This design was run with a modified .lib file in place of the original IHP SG13G2 PDK's. Gate delays, capacitances and power were changed (see the excerpt below), so these are not the results of the original IHP SG13G2. The PDK's .lef, .gds and wire RC files are unchanged.

### config.mk
export PLATFORM = ihp-sg13g2
export DESIGN_NAME = ctl_relogio
export DESIGN_NICKNAME = d
export VERILOG_FILES = /design/src/rtl/ctl_relogio.sv
export SDC_FILE = /design/constraint.sdc
export NUM_CORES = 1
export LEC_CHECK = 0
export BUFFER_PORTS_ARGS = -buffer_cell sg13g2_buf_2
export CAP_MARGIN = 15
export CORE_AREA = 22 22 85 88
export DETAILED_ROUTE_END_ITERATION = 10
export DIE_AREA = 0 0 107 110
export LIB_FILES = /design/modified/sg13g2_stdcell_typ_1p20V_25C.lib
export PLACE_DENSITY_LB_ADDON = 0.12
export REMOVE_ABC_BUFFERS = 1
export SYNTH_ARGS = -nofsm -noshare
export SYNTH_HDL_FRONTEND = slang
export SYNTH_SLANG_ARGS = --single-unit
### constraint.sdc
create_clock -name ctl_clock -period 0.8 [get_ports ctl_clock]
set_input_delay 0.12 -clock ctl_clock [delete_from_list [all_inputs] [get_ports ctl_clock]]
set_output_delay 0.12 -clock ctl_clock [all_outputs]
set_load 0.01 [all_outputs]
### src/rtl/ctl_relogio.sv
// Clock control FSM: RUN / SET_H / SET_M with registered counter pulses and blink.
// Optional set-mode idle timeout enabled by defining CTL_TIMEOUT_EN.
module ctl_relogio #(
    parameter int TIMEOUT_TICKS = 30
) (
    input  logic       ctl_clock,
    input  logic       ctl_reset,
    input  logic       ctl_tick,
    input  logic       ctl_btn_mode,
    input  logic       ctl_btn_inc,
    input  logic       ctl_sec_max,
    input  logic       ctl_min_max,
    output logic       ctl_en_s,
    output logic       ctl_en_m,
    output logic       ctl_en_h,
    output logic       ctl_clr_s,
    output logic [1:0] ctl_mode,
    output logic       ctl_blink
);

    localparam logic [1:0] ST_RUN   = 2'b00;
    localparam logic [1:0] ST_SET_H = 2'b01;
    localparam logic [1:0] ST_SET_M = 2'b10;

    logic       mode_q;
    logic       inc_q;
    logic       mode_edge;
    logic       inc_edge;
    logic [1:0] state_d;
    logic       en_s_d;
    logic       en_m_d;
    logic       en_h_d;
    logic       clr_d;
    logic       blink_d;
    logic       hold_q;
    logic       hold_d;
    logic       timeout;
    logic       leave;

    assign mode_edge = ctl_btn_mode & ~mode_q;
    assign inc_edge  = ctl_btn_inc & ~inc_q;

`ifdef CTL_TIMEOUT_EN
    localparam int CW = $clog2(TIMEOUT_TICKS + 1);

    logic [CW-1:0] idle_q;
    logic [CW-1:0] idle_d;

    assign timeout = ctl_tick && (idle_q == CW'(TIMEOUT_TICKS - 1));

    always_comb begin
        idle_d = idle_q;
        if (leave || mode_edge || inc_edge)
            idle_d = '0;
        else if (ctl_tick)
            idle_d = idle_q + 1'b1;
    end

    always_ff @(posedge ctl_clock) begin
        if (!ctl_reset)
            idle_q <= '0;
        else
            idle_q <= idle_d;
    end
`else
    assign timeout = 1'b0;
`endif

    always_comb begin
        state_d = ctl_mode;
        en_s_d  = 1'b0;
        en_m_d  = 1'b0;
        en_h_d  = 1'b0;
        clr_d   = 1'b0;
        case (ctl_mode)
            ST_RUN: begin
                en_s_d = ctl_tick;
                en_m_d = ctl_tick & ctl_sec_max;
                en_h_d = ctl_tick & ctl_sec_max & ctl_min_max;
                if (mode_edge)
                    state_d = ST_SET_H;
            end
            ST_SET_H: begin
                if (mode_edge)
                    state_d = ST_SET_M;
                else if (inc_edge)
                    en_h_d = 1'b1;
                else if (timeout)
                    state_d = ST_RUN;
            end
            ST_SET_M: begin
                // Leaving minute set restarts seconds at 00.
                if (mode_edge || (!inc_edge && timeout)) begin
                    state_d = ST_RUN;
                    clr_d   = 1'b1;
                end else if (inc_edge) begin
                    en_m_d = 1'b1;
                end
            end
            default: state_d = ST_RUN;
        endcase
    end

    assign leave = (state_d != ctl_mode) || (ctl_mode == ST_RUN);

    // An inc edge freezes the blank phase off until the next tick passes.
    always_comb begin
        blink_d = ctl_blink;
        hold_d  = hold_q;
        if (leave) begin
            blink_d = 1'b0;
            hold_d  = 1'b0;
        end else if (inc_edge) begin
            blink_d = 1'b0;
            hold_d  = 1'b1;
        end else if (ctl_tick) begin
            if (hold_q)
                hold_d = 1'b0;
            else
                blink_d = ~ctl_blink;
        end
    end

    always_ff @(posedge ctl_clock) begin
        if (!ctl_reset) begin
            mode_q    <= 1'b1;
            inc_q     <= 1'b1;
            ctl_mode  <= ST_RUN;
            ctl_en_s  <= 1'b0;
            ctl_en_m  <= 1'b0;
            ctl_en_h  <= 1'b0;
            ctl_clr_s <= 1'b0;
            ctl_blink <= 1'b0;
            hold_q    <= 1'b0;
        end else begin
            mode_q    <= ctl_btn_mode;
            inc_q     <= ctl_btn_inc;
            ctl_mode  <= state_d;
            ctl_en_s  <= en_s_d;
            ctl_en_m  <= en_m_d;
            ctl_en_h  <= en_h_d;
            ctl_clr_s <= clr_d;
            ctl_blink <= blink_d;
            hold_q    <= hold_d;
        end
    end

endmodule

### ihp-sg13g2_excerpts/config.mk
# Excerpt of ihp-sg13g2/config.mk
# A value set with ?= is a default, which the design's own settings replace.
export DONT_USE_CELLS += \
sg13g2_lgcp_1 \
sg13g2_sighold \
sg13g2_slgcp_1 \
sg13g2_dfrbp_2
export IO_PLACER_V ?= Metal2
export IO_PLACER_H ?= Metal3
export MIN_ROUTING_LAYER    ?= Metal2
export MAX_ROUTING_LAYER    ?= Metal5
### ihp-sg13g2_excerpts/tech.lef
# Excerpt of ihp-sg13g2/lef/sg13g2_tech.lef
LAYER Metal1
  TYPE ROUTING ;
  DIRECTION HORIZONTAL ;
  PITCH 0.42 ;
  WIDTH 0.16 ;
END Metal1
LAYER Metal2
  TYPE ROUTING ;
  DIRECTION VERTICAL ;
  PITCH 0.48 ;
  WIDTH 0.20 ;
END Metal2
LAYER Metal3
  TYPE ROUTING ;
  DIRECTION HORIZONTAL ;
  PITCH 0.42 ;
  WIDTH 0.20 ;
END Metal3
LAYER Metal4
  TYPE ROUTING ;
  DIRECTION VERTICAL ;
  PITCH 0.48 ;
  WIDTH 0.20 ;
END Metal4
LAYER Metal5
  TYPE ROUTING ;
  DIRECTION HORIZONTAL ;
  PITCH 0.42 ;
  WIDTH 0.20 ;
END Metal5
# Excerpt of ihp-sg13g2/lef/sg13g2_stdcell.lef
SITE CoreSite
  CLASS CORE ;
  SIZE 0.48 BY 3.78 ;
END CoreSite
### ihp-sg13g2_excerpts/setRC.tcl
# Excerpt of ihp-sg13g2/setRC.tcl
# Resistance in kohm and capacitance in pF, per um of wire. Final timing uses extracted values instead.
set_layer_rc -layer Metal2 -resistance 2.53519E-03 -capacitance 1.69121E-04
set_layer_rc -layer Metal3 -resistance 1.54329E-03 -capacitance 1.82832E-04
set_layer_rc -layer Metal4 -resistance 6.31424E-04 -capacitance 1.66454E-04
set_layer_rc -layer Metal5 -resistance 6.84051E-04 -capacitance 8.57431E-05
set_wire_rc -signal -resistance 2.07259E-03 -capacitance 1.73072E-04
set_wire_rc -clock -resistance 2.48603E-03 -capacitance 1.44812E-04
### ihp-sg13g2_excerpts/modified/cells.lib
/* Modified .lib (not the original IHP SG13G2 values) */
/* An excerpt, not the whole library; the values are the modified ones that the flow read. Cells:
   for some kinds of gate, the type with the most total area after synthesis of the first run. It
   also covers part of the worst setup path after synthesis of the first run. Delay tables are given
   for some arcs of that path, cut to the rows and columns near its slews and loads. Further tables
   are examples, with their first few index points only. Everything else is left out. */
/* /design/modified/sg13g2_stdcell_typ_1p20V_25C.lib (modified) */
library (sg13g2_stdcell_typ_1p20V_25C) {
  delay_model : table_lookup;
  capacitive_load_unit (1,pf);
  leakage_power_unit : "1pW";
  time_unit : "1ns";
  voltage_unit : "1V";
  input_threshold_pct_fall : 50;
  input_threshold_pct_rise : 50;
  nom_voltage : 1.2;
  output_threshold_pct_fall : 50;
  output_threshold_pct_rise : 50;
  slew_lower_threshold_pct_fall : 20;
  slew_lower_threshold_pct_rise : 20;
  slew_upper_threshold_pct_fall : 80;
  slew_upper_threshold_pct_rise : 80;
  power_lut_template (POWER_7x7ds1) {
    variable_1 : input_transition_time;
    variable_2 : total_output_net_capacitance;
  }
  lu_table_template (TIMING_DELAY_7x7ds1) {
    variable_1 : input_net_transition;
    variable_2 : total_output_net_capacitance;
  }
  power_lut_template (passive_POWER_7x1ds1) {
    variable_1 : input_transition_time;
  }
  cell (sg13g2_a21oi_1) {
    area : 9.072;
    cell_leakage_power : 119.056;
    pin (Y) {
      direction : "output";
      function : "!((A1*A2)+B1)";
      timing () {
        related_pin : "A1";
        timing_sense : negative_unate;
        timing_type : combinational;
        cell_rise (TIMING_DELAY_7x7ds1) {
          index_1 ("0.0186, 0.0966");
          index_2 ("0.001, 0.0234, 0.039");
          values ( \
            "0.0328371, 0.125092, 0.188115", \
            "0.0508535, 0.147813, 0.211133" \
          );
        }
      }
    }
    pin (A1) {
      direction : "input";
      capacitance : 0.00316462;
      rise_capacitance : 0.00313522;
      fall_capacitance : 0.00319402;
    }
    pin (A2) {
      direction : "input";
      capacitance : 0.00320196;
      rise_capacitance : 0.00325061;
      fall_capacitance : 0.00315332;
    }
    pin (B1) {
      direction : "input";
      capacitance : 0.0030222;
      rise_capacitance : 0.00309624;
      fall_capacitance : 0.00294818;
    }
  }
  cell (sg13g2_and2_1) {
    area : 9.072;
    cell_leakage_power : 110.088;
    pin (X) {
      direction : "output";
      function : "(A*B)";
      timing () {
        related_pin : "B";
        timing_sense : positive_unate;
        timing_type : combinational;
        cell_rise (TIMING_DELAY_7x7ds1) {
          index_1 ("0.0186, 0.0966");
          index_2 ("0.001, 0.0234, 0.039");
          values ( \
            "0.0758249, 0.149486, 0.196128", \
            "0.108907, 0.183413, 0.230114" \
          );
        }
      }
    }
    pin (A) {
      direction : "input";
      capacitance : 0.00261884;
      rise_capacitance : 0.0026207;
      fall_capacitance : 0.00261696;
    }
    pin (B) {
      direction : "input";
      capacitance : 0.0026122;
      rise_capacitance : 0.00266718;
      fall_capacitance : 0.00255722;
    }
  }
  cell (sg13g2_dfrbpq_1) {
    area : 48.9888;
    cell_leakage_power : 387.992;
    pin (Q) {
      direction : "output";
      function : "IQ";
      timing () {
        related_pin : "CLK";
        timing_sense : non_unate;
        timing_type : rising_edge;
        cell_rise (TIMING_DELAY_7x7ds1) {
          index_1 ("0.0186, 0.0966, 0.174");
          index_2 ("0.0234, 0.039, 0.0648");
          values ( \
            "0.183891, 0.219844, 0.279496", \
            "0.215553, 0.251601, 0.310956", \
            "0.236757, 0.272797, 0.332143" \
          );
        }
      }
    }
    pin (CLK) {
      direction : "input";
      capacitance : 0.00193878;
      rise_capacitance : 0.00207854;
      fall_capacitance : 0.00177571;
      internal_power () {
        rise_power (passive_POWER_7x1ds1) {
          index_1 ("0.0186, 0.0966");
          values ( \
            "0.0177853, 0.0171634" \
          );
        }
      }
    }
    pin (D) {
      direction : "input";
      capacitance : 0.000993734;
      rise_capacitance : 0.000986671;
      fall_capacitance : 0.0010008;
    }
    pin (RESET_B) {
      direction : "input";
      capacitance : 0.00356066;
      rise_capacitance : 0.00356761;
      fall_capacitance : 0.00355487;
    }
    ff (IQ,IQN) {
      clear : "RESET_B'";
      clocked_on : "CLK";
      next_state : "D";
    }
  }
  cell (sg13g2_inv_1) {
    area : 5.4432;
    cell_leakage_power : 64.2633;
    pin (Y) {
      direction : "output";
      function : "!(A)";
      timing () {
        related_pin : "A";
        timing_sense : negative_unate;
        timing_type : combinational;
        cell_rise (TIMING_DELAY_7x7ds1) {
          index_1 ("0.0186, 0.0966, 0.174");
          index_2 ("0.001, 0.0234, 0.039");
          values ( \
            "0.0220042, 0.0908397, 0.137107", \
            "0.0426217, 0.136296, 0.184406", \
            "0.0529215, 0.172302, 0.226024" \
          );
        }
      }
    }
    pin (A) {
      direction : "input";
      capacitance : 0.00223661;
      rise_capacitance : 0.00227698;
      fall_capacitance : 0.00219625;
    }
  }
  cell (sg13g2_mux2_1) {
    area : 18.144;
    cell_leakage_power : 224.168;
    pin (X) {
      direction : "output";
      function : "(!S*A0)+(S*A1)";
      timing () {
        related_pin : "A1";
        timing_sense : positive_unate;
        timing_type : combinational;
        cell_rise (TIMING_DELAY_7x7ds1) {
          index_1 ("0.0186, 0.0966");
          index_2 ("0.001, 0.0234, 0.039");
          values ( \
            "0.0798954, 0.158957, 0.206087", \
            "0.11543, 0.196259, 0.243557" \
          );
        }
      }
    }
    pin (A0) {
      direction : "input";
      capacitance : 0.00216883;
      rise_capacitance : 0.00220195;
      fall_capacitance : 0.0021357;
    }
    pin (A1) {
      direction : "input";
      capacitance : 0.00225;
      rise_capacitance : 0.00228298;
      fall_capacitance : 0.00221701;
    }
    pin (S) {
      direction : "input";
      capacitance : 0.00393924;
      rise_capacitance : 0.00397534;
      fall_capacitance : 0.00390314;
    }
  }
  cell (sg13g2_nand3_1) {
    area : 9.072;
    cell_leakage_power : 66.2604;
    pin (Y) {
      direction : "output";
      function : "!(A*B*C)";
      timing () {
        related_pin : "A";
        timing_sense : negative_unate;
        timing_type : combinational;
        cell_rise (TIMING_DELAY_7x7ds1) {
          index_1 ("0.0186, 0.0966");
          index_2 ("0.001, 0.0234");
          values ( \
            "0.0146026, 0.0509507", \
            "0.0280977, 0.0754498" \
          );
        }
      }
      internal_power () {
        related_pin : "C";
        rise_power (POWER_7x7ds1) {
          index_1 ("0.0186, 0.0966");
          index_2 ("0.001, 0.0234");
          values ( \
            "0.00211882, 0.00212955", \
            "0.00192754, 0.00203343" \
          );
        }
      }
    }
    pin (A) {
      direction : "input";
      capacitance : 0.00296616;
      rise_capacitance : 0.00300321;
      fall_capacitance : 0.00292911;
    }
    pin (B) {
      direction : "input";
      capacitance : 0.00309977;
      rise_capacitance : 0.00320836;
      fall_capacitance : 0.00299119;
    }
    pin (C) {
      direction : "input";
      capacitance : 0.00306855;
      rise_capacitance : 0.00319326;
      fall_capacitance : 0.00294383;
    }
  }
  cell (sg13g2_nor2b_1) {
    area : 9.072;
    cell_leakage_power : 91.1806;
    pin (Y) {
      direction : "output";
      function : "!(A+!B_N)";
      timing () {
        related_pin : "B_N";
        timing_sense : positive_unate;
        timing_type : combinational;
        cell_rise (TIMING_DELAY_7x7ds1) {
          index_1 ("0.0966, 0.174");
          index_2 ("0.001, 0.0234");
          values ( \
            "0.0622031, 0.139821", \
            "0.0749235, 0.152648" \
          );
        }
      }
      internal_power () {
        related_pin : "B_N";
        rise_power (POWER_7x7ds1) {
          index_1 ("0.0186, 0.0966");
          index_2 ("0.001, 0.0234");
          values ( \
            "0.00567559, 0.00589316", \
            "0.00554599, 0.00582448" \
          );
        }
      }
    }
    pin (A) {
      direction : "input";
      capacitance : 0.00266037;
      rise_capacitance : 0.00272762;
      fall_capacitance : 0.00259312;
    }
    pin (B_N) {
      direction : "input";
      capacitance : 0.002062;
      rise_capacitance : 0.00208948;
      fall_capacitance : 0.00203452;
    }
  }
  cell (sg13g2_tiehi) {
    area : 7.2576;
    cell_leakage_power : 30.1944;
    pin (L_HI) {
      direction : "output";
      function : "1";
    }
  }
  cell (sg13g2_xnor2_1) {
    area : 14.5152;
    cell_leakage_power : 122.703;
    pin (Y) {
      direction : "output";
      function : "!(A^B)";
      timing () {
        related_pin : "A";
        timing_sense : non_unate;
        timing_type : combinational;
        cell_rise (TIMING_DELAY_7x7ds1) {
          index_1 ("0.0186, 0.0966, 0.174");
          index_2 ("0.001, 0.0234, 0.039");
          values ( \
            "0.0592917, 0.203192, 0.301218", \
            "0.0893122, 0.238255, 0.336678", \
            "0.107961, 0.26854, 0.367813" \
          );
        }
      }
    }
    pin (A) {
      direction : "input";
      capacitance : 0.00466609;
      rise_capacitance : 0.00469363;
      fall_capacitance : 0.00463854;
    }
    pin (B) {
      direction : "input";
      capacitance : 0.0042233;
      rise_capacitance : 0.00424098;
      fall_capacitance : 0.00420562;
    }
  }
}
The following results are with the modified .lib, not the original.
# Word level (Yosys, flattened, before mapping)
# Cells that the tools add are included.
[totals]
regBits = 10
inputBits = 7
output_inout_bits = 7
wordCells = 40
[op_classes]
eq_ne = 3
mux = 11
n_bitwise = 9
n_reduce_logical = 8
[op_table]
columns = ["cell", "count"]
rows = [
  ["$mux 2", 3],
  ["$pmux 2 s3", 1],
  ["$reduce_and 2->1", 3],
  ["$mux 1", 5],
  ["$not 1->1", 5],
  ["$and 1x1->1", 4],
  ["$pmux 1 s2", 2],
  ["$reduce_or 3->1", 1],
  ["$eq 2x1->1 const B", 1],
  ["$eq 2x2->1 const B", 1],
  ["$logic_not 2->1", 1],
  ["$ne 2x2->1", 1],
  ["$reduce_bool 2->1", 1],
  ["$reduce_or 2->1", 1],
  ["$logic_or 1x1->1", 1],
]

# Logic depth before layout (Yosys ltp)
# Gate-level depths: netlist of the first run.
[logic_depth]
word_depth = 7
mapped_depth = 3
mapped_depth_nobuf = 3

# Worst setup path before layout of the first run
# Ideal clock, no wire load.
[synth_path]
path_kind = "register to register"
start = "register ctl_mode[1]"
end = "register ctl_mode[1]"
setup_ps = 96
t_arrival_ps = 424
t_required_ps = 704
slack_ps = 280
stages_incl_launch_ff = 4
n_path_buf = 0
synth_period_minus_slack_ps = 520
path_cell_list = "dfrbpq_1 nor2b_1 mux2_1 and2_1"
[synth_between]
elab_chain_cells = 2
elab_cells_between_ends = 7
classes_between = "eq/ne (2); mux (4); reduce/logical (1)"
[synth_rtl]
columns = ["element", "line_no", "text"]
rows = [
  ["start: declaration", "17", "output logic [1:0] ctl_mode,"],
  ["start signal: assignment", "138", "ctl_mode <= state_d;"],
  ["$eq 2x2->1, or another cell as far along", "75", "case (ctl_mode)"],
  ["$pmux 2 s3 *", "75", ""],
]
# Mark *: on every way between the ends. The rest lies on a longest branch, timed or not.
# A chain may end at the register's enable or synchronous reset.

# Final worst setup path of the first run
[layout_path]
start = "register ctl_mode[1]"
end = "output port ctl_mode[1]"
# No word-level cell between the ends.

# Use of the excerpt's cells after synthesis of the first run
[synth_cells_by_type]
columns = ["cell_type", "count", "total_area_um2"]
rows = [
  ["dfrbpq_1", 10, 489.9],
  ["nor2b_1", 6, 54.4],
  ["nand3_1", 4, 36.3],
  ["xnor2_1", 2, 29.0],
  ["a21oi_1", 3, 27.2],
  ["mux2_1", 1, 18.1],
  ["inv_1", 3, 16.3],
  ["and2_1", 1, 9.1],
  ["tiehi", 1, 7.3],
  ["types not in the excerpt (7)", 11, 105.2],
  ["all cells", 42, 792.9],
]

# Cell delays on the worst setup path before layout of the first run
# Ideal clock, no wire load.
[synth_path_start]
path_kind = "register to register"
launch_clock_arrival_ns = 0.0000
[synth_arcs]
columns = ["cell_type", "pins", "edges", "input_transition_ns", "fanout", "output_load_pF", "arc_delay_ns", "t_out_ns"]
rows = [
  ["dfrbpq_1", "CLK -> Q", "rise -> rise", 0.0000, 7, 0.0272, 0.1850, 0.1850],
  ["nor2b_1", "B_N -> Y", "rise -> rise", 0.0981, 1, 0.0023, 0.0669, 0.2519],
  ["mux2_1", "A1 -> X", "rise -> rise", 0.0283, 1, 0.0027, 0.0902, 0.3421],
  ["and2_1", "B -> X", "rise -> rise", 0.0335, 1, 0.0010, 0.0821, 0.4242],
]
[synth_path_end]
t_arrival_ns = 0.4242
t_required_ns = 0.7039
slack_ns = 0.2798

The following results are with the modified .lib, not the original.
==> flow_summary.toml, run 1 <==
[run_status]
status = "finished, final reports clean"

[cts]
clk_pin_slew_ns = 0.05
cts_sinks = 10
hold_buffers = 0
tritoncts = "done"
clock_path_buffers = 2
cts_made_buffers = 3
clock-root-buffer = "buf_2"
clk_latency_ns = 0.16
post-cts-setup-buffers = 0
h-tree-depth = 1
cts_resized = 0

[synth]
synth_cell_types = 16
syn_avg_cell_area_um2 = 18.9
synth_seq_cells = 10
postSynthCellCount = 42
yosys_warnings = 1
syn_area_um2 = 793
yosysSeqAreaShare_pct = 61.8

[sta]
setup_violations = 0
hold_viol_final = 0
period_share_pct = 74.8
drv_fanout = 0
slew_headroom_pct = 96.0
tightest_slew_ns = 0.101
rsz0062_at_grt = "no"
final.min_clock_period_ns = 0.598
max_freq_mhz = 1670
fin_ws_ns = 0.202
tns_ns = 0
slew_viol_final = 0
fin_skew_ns = 0.00251

[power_and_ir_drop]
netSwitchingFraction_pct = 9.17
ir_drop_v = 0.00545
combPwrFrac_pct = 4.8
clockPowerShare_pct = 11.5
seqPwrFrac_pct = 83.7
p_int_mw = 1.20
p_per_area_nw_per_um2 = 1320
leakage_nw = 103
p_sw_mw = 0.121

[critical_path]
path_delay_family = "flip-flops"
slowest_stage = "dfrbpq_1"
slowest_delay_ns = 0.21
end_kind = "output pin"
crit_fanout = 7
timing.rr.start = "ctl_mode[1]"
crit_required_ns = 0.68
rr_endpoint = "ctl_blink"
rr_worst_depth = 3
worstPathCellList = "buf_2"
cp_num_buf_inv = 1
crit_arrival_ns = 0.48
regToRegSetupSlack_ns = 0.24
cp-start-kind = "flip-flop"
critPathKind = "reg -> out"

[drt]
wl_metal2_um = 686
wl_um = 1450
top_layer = "Metal4"
wl_per_cell_um = 21.6
route.vias.total = 317
firstDrtPassIters = 2
ant_nets = 0
initialDrtViolationCount = 12
dr_wl_metal3_um = 746
wl_metal4_um = 14
drc = 0
via_per_inst = 4.73

[worst_hold_path]
hold_class = "in -> reg"
hold_end = "inc_q"
hp-start = "ctl_btn_inc"
holdPathStages = 2

[die]
tap_cells = 0
initial_core_util_pct = 19.6
core_um2 = 4040
num_rows = 17
dieHeight_um = 110
dieWidth_um = 107
dieArea_um2 = 11800
pin_count = 14

[global_routing]
grt_pass1_wl_um = 2240
antenna_found_initial = 0
grt_use_total_pct = 1.97
overflow = 0
grt_pass1_vias = 358
grt_start_max_net_pins = 8

[placed_design]
port_buffers = 13
dp_hpwl_um = 1170
dpl_worst_slack_ns = 0.236
finalWeightedCongestion = 0.482
dp.cells = 64

[finish]
fill_cells = 295
regArea_um2 = 490
final_nets = 76
area_delta_synth_final_pct = 26.5
diodes = 0
finalNonFillerCells = 67
drive_above_1_share_pct = 25.4
multi_input_area_um2 = 279

[flow_run]
drv_cap = 0
## registers in the layout, summed over array words and instances (netlist names)
name / flops
ctl_en_s: 1
ctl_en_h: 1
ctl_en_m: 1
inc_q: 1
ctl_clr_s: 1
mode_q: 1
hold_q: 1
ctl_blink: 1
ctl_mode: 2
## cell type report
cell class                 count  share of cell area [%]
clock buffer                   3                    2.71
inverter                       3                    1.63
multi-input combinational     28                    27.8
sequential                    10                    48.8
tie                           10                    7.23
timing repair buffer          13                    11.8
## worst max path at each step
stage / from / endpoint / depth (start not counted)
3_3_place_gp: ctl_mode[0] / ctl_blink / 3
3_5_place_dp: ctl_btn_mode / ctl_mode[1] / 4
5_1_grt: ctl_mode[1] / ctl_mode[1] / 1
6_report: ctl_mode[1] / ctl_mode[1] / 1
4_1_cts: ctl_mode[1] / ctl_mode[1] / 1
2_1_floorplan: ctl_mode[1] / ctl_mode[1] / 3
## per-layer routing
| metal | track usage, % | up-vias |
|---|---|---|
| Metal4 | 0 | 0 |
| Metal1 | - | 185 |
| Metal2 | 4.41 | 130 |
| Metal5 | 0 | - |
| Metal3 | 3.54 | 2 |
## worst reg2reg max path: stages (launching register included)
cell and delay, ns:
dfrbpq_1 0.21, xor2_1 0.13, nand3_1 0.07, nor3_1 0.06
## logic make-up (layout without fill, tap and decap cells)
family,count (synthesis),count (layout),synth area share (%)
AO/OA/AOI/OAI,3,3,3.43
AND/OR/NAND/NOR,21,21,24.0
flip-flops,10,10,61.8
other,1,10,0.915
XOR/XNOR,3,3,5.49
multiplexers,1,1,2.29
buffers and inverters,3,19,2.06
## power groups by stage
stage | sequential [mW] | combinational (mW) | clock, mW
CTS | 1.11 | 0.0643 | 0.164
global placement | 1.12 | 0.0635 | 0
global route | 1.10 | 0.0713 | 0.184
finish | 1.11 | 0.0632 | 0.152
detailed placement | 1.12 | 0.0641 | 0
floorplan | 1.12 | 0.0353 | 0
## cells in the final DEF, fill, tap and decap left out, drive strengths merged
| master | instances |
|---|---|
| nand4 | 1 |
| nor2b | 6 |
| nor3 | 2 |
| xor2 | 1 |
| nand2 | 2 |
| nand3 | 4 |
| xnor2 | 2 |
| dfrbpq | 10 |
| a21oi | 3 |
| nor2 | 2 |
| inv | 3 |
| mux2 | 1 |
| nand2b | 3 |
| and2 | 1 |
| buf | 16 |
| tiehi | 10 |
## Yosys cell counts
| library cell | instances | area (um^2) |
|---|---|---|
| dfrbpq_1 | 10 | 490 |
| nor2b_1 | 6 | 54.4 |
| nand3_1 | 4 | 36.3 |
| a21oi_1 | 3 | 27.2 |
| inv_1 | 3 | 16.3 |
| nand2_1 | 2 | 14.5 |
| nand2b_1 | 2 | 18.1 |
| nor2_1 | 2 | 14.5 |
| nor3_1 | 2 | 18.1 |
| xnor2_1 | 2 | 29.0 |
| and2_1 | 1 | 9.07 |
| mux2_1 | 1 | 18.1 |
| nand2b_2 | 1 | 14.5 |
| nand4_1 | 1 | 10.9 |
| tiehi | 1 | 7.26 |
| xor2_1 | 1 | 14.5 |
## stage by stage
| stage | power, mW | hold WS, ns | utilization [%] | instance area, um^2 |
|---|---|---|---|---|
| floorplan | 1.16 | 0.168 | - | 858 |
| global placement | 1.19 | 0.222 | 24.2 | 976 |
| detailed placement | 1.19 | 0.228 | 24.2 | 976 |
| CTS | 1.33 | 0.0799 | 24.8 | 1000 |
| global route | 1.36 | 0.0681 | 24.8 | 1000 |
| finish | 1.32 | 0.0853 | 24.8 | 1000 |
Note: power is estimated with default switching activity, not from simulation.
==> inputs of run 2 (changes only) <==
--- a/config.mk
+++ b/config.mk
@@ -5,6 +5,7 @@
 export SDC_FILE = /design/constraint.sdc
 export NUM_CORES = 1
 export LEC_CHECK = 0
+export ABC_AREA = 1
 export BUFFER_PORTS_ARGS = -buffer_cell sg13g2_buf_2
 export CAP_MARGIN = 15
 export CORE_AREA = 22 22 85 88
The following results are with the modified .lib, not the original.
==> run 2 against run 1 <==
Net effect:
- via count is 22% higher
- maximum frequency is 8.8% lower
- sequential power hardly changed
- sequential share of layout area is 5.1 points lower
- die area stayed put
- count of clock-buffer cells in the layout stayed put
- area after synthesis is 21% higher
- worst hold slack better by 0.012 ns
- clock power is 3% lower
- critical path type unchanged
- largest cell class unchanged
==> flow_summary.toml, run 2 <==
[run_status]
status = "finished, final reports clean"

[finish]
final_common_cell = "buf_2"
fill_cells = 288
final_nets = 93
largest_register_ffs = 2
fin_util_pct = 27.8
multi_input_area_um2 = 341
area_delta_synth_final_pct = 17.3
regMostFlops = "ctl_mode"
layout.cells.most_common_list = "buf_2, dfrbpq_1, tiehi, inv_1, nand2_1"
regArea_um2 = 490
diodes = 0
drive_above_1_share_pct = 31.0

[critical_path]
path_delay_family = "flip-flops"
end_kind = "output pin"
crit_fanout = 8
critPathKind = "reg -> out"
slowest_stage = "dfrbpq_1"
cp_num_buf_inv = 1
crit_required_ns = 0.68
slowest_delay_ns = 0.25
worstPathCellList = "buf_2"
cp-start-kind = "flip-flop"
crit_arrival_ns = 0.54

[sta]
final.min_clock_period_ns = 0.656
tns_ns = 0
max_freq_mhz = 1520
hold_viol_final = 0
slew_viol_final = 0
period_share_pct = 82.0
rsz0062_at_grt = "no"
slew_headroom_pct = 93.5
setup_violations = 0
fin_skew_ns = 0.00324
drv_fanout = 0
tightest_slew_ns = 0.162

[die]
core_um2 = 4040
tap_cells = 0
dieHeight_um = 110
num_rows = 17
dieArea_um2 = 11800
dieWidth_um = 107
pin_count = 14
initial_core_util_pct = 23.7

[power_and_ir_drop]
clockPowerShare_pct = 11.1
netSwitchingFraction_pct = 9.35
p_int_mw = 1.21
p_sw_mw = 0.124
p_per_area_nw_per_um2 = 1190
seqPwrFrac_pct = 83.2
leakage_nw = 100
combPwrFrac_pct = 5.6
ir_drop_v = 0.00692

[global_routing]
grt_pass1_vias = 401
grt_pass1_wl_um = 2400
grt_start_max_net_pins = 9
overflow = 0
antenna_found_initial = 0
grt_use_total_pct = 1.98

[synth]
synthFlopType = "dfrbpq_1"
syn_avg_cell_area_um2 = 15.9
synth_top_cell_area_share_pct = 51.2
syn_area_um2 = 956
ys_top_cells_by_area = "dfrbpq_1, nand2_1, nor2_1"
synth_common_cells = "dfrbpq_1, inv_1, nand2_1"
yosys.area.top_type = "dfrbpq_1"
postSynthCellCount = 60
synth_cell_types = 19
yosysSeqAreaShare_pct = 51.2
synth_seq_cells = 10
yosysMostFrequentCell = "dfrbpq_1"
yosys_warnings = 1

[drt]
wl_metal2_um = 786
via_per_inst = 4.62
firstDrtPassIters = 4
dr_wl_metal3_um = 697
ant_nets = 0
wl_per_cell_um = 17.9
drc = 0
wl_metal4_um = 18
wl_um = 1500
route.vias.total = 388
initialDrtViolationCount = 9

[cts]
hold_buffers = 0
tritoncts = "done"
cts_made_buffers = 3
cts_resized = 0
clock_path_buffers = 2
clk_pin_slew_ns = 0.05
clk_latency_ns = 0.15
cts_sinks = 10
h-tree-depth = 1
post-cts-setup-buffers = 0
clock-root-buffer = "buf_2"

[placed_design]
finalWeightedCongestion = 0.472
port_buffers = 13

[flow_run]
drv_cap = 0

[worst_hold_path]
hold_class = "in -> reg"
run 2: power by group through the flow:
stage	combinational, mW	clock, mW	sequential, mW
3_3_place_gp	0.0774	0	1.12
3_5_place_dp	0.0763	0	1.12
2_1_floorplan	0.0473	0	1.12
4_1_cts	0.0765	0.162	1.11
5_1_grt	0.0842	0.180	1.10
6_report	0.0750	0.148	1.11
run 2: cell families after synthesis:
logic type / count (synthesis) / synth area share [%]
AO/OA/AOI/OAI: 3 / 2.85
other: 1 / 0.759
buffers and inverters: 11 / 12.3
AND/OR/NAND/NOR: 35 / 32.8
flip-flops: 10 / 51.2
run 2: final cells by class:
cell class	count	area share, %
flip-flops and latches	10	43.7
multi-input cells	38	30.4
repair buffers	13	10.5
inverters	10	6.47
tie cells	10	6.47
clock buffers	3	2.43
run 2: per-layer routing:
layer	track usage, %	vias to the layer above	share of wire [%]
Metal1	-	228	-
Metal2	4.82	154	52
Metal3	3.25	6	46
Metal4	0	0	1.2
Metal5	0	-	0
run 2: final timing paths:
kind	from	to	slack [ns]	cells past startpoint
min	ctl_btn_mode	mode_q	0.1	2
min reg2reg	hold_q	hold_q	0.25	2
max	ctl_mode[0]	ctl_mode[0]	0.14	1
max reg2reg	ctl_mode[0]	ctl_en_h	0.29	5
run 2: worst reg2reg max path: stages, from the launching register on:
cell	delay (ns)
dfrbpq_1	0.25
inv_8	0.05
nor2_2	0.02
nor2b_1	0.05
nor2_1	0.02
nor2b_2	0.02
run 2: stage by stage:
stage	cell area (um^2)	hold slack [ns]	setup slack, ns	cells	power (mW)
floorplan	976	0.166	0.324	68	1.17
global placement	1090	0.237	0.292	81	1.20
detailed placement	1090	0.234	0.295	81	1.20
CTS	1120	0.0902	0.124	84	1.34
global route	1120	0.0899	0.0815	84	1.37
finish	1120	0.0976	0.144	84	1.33
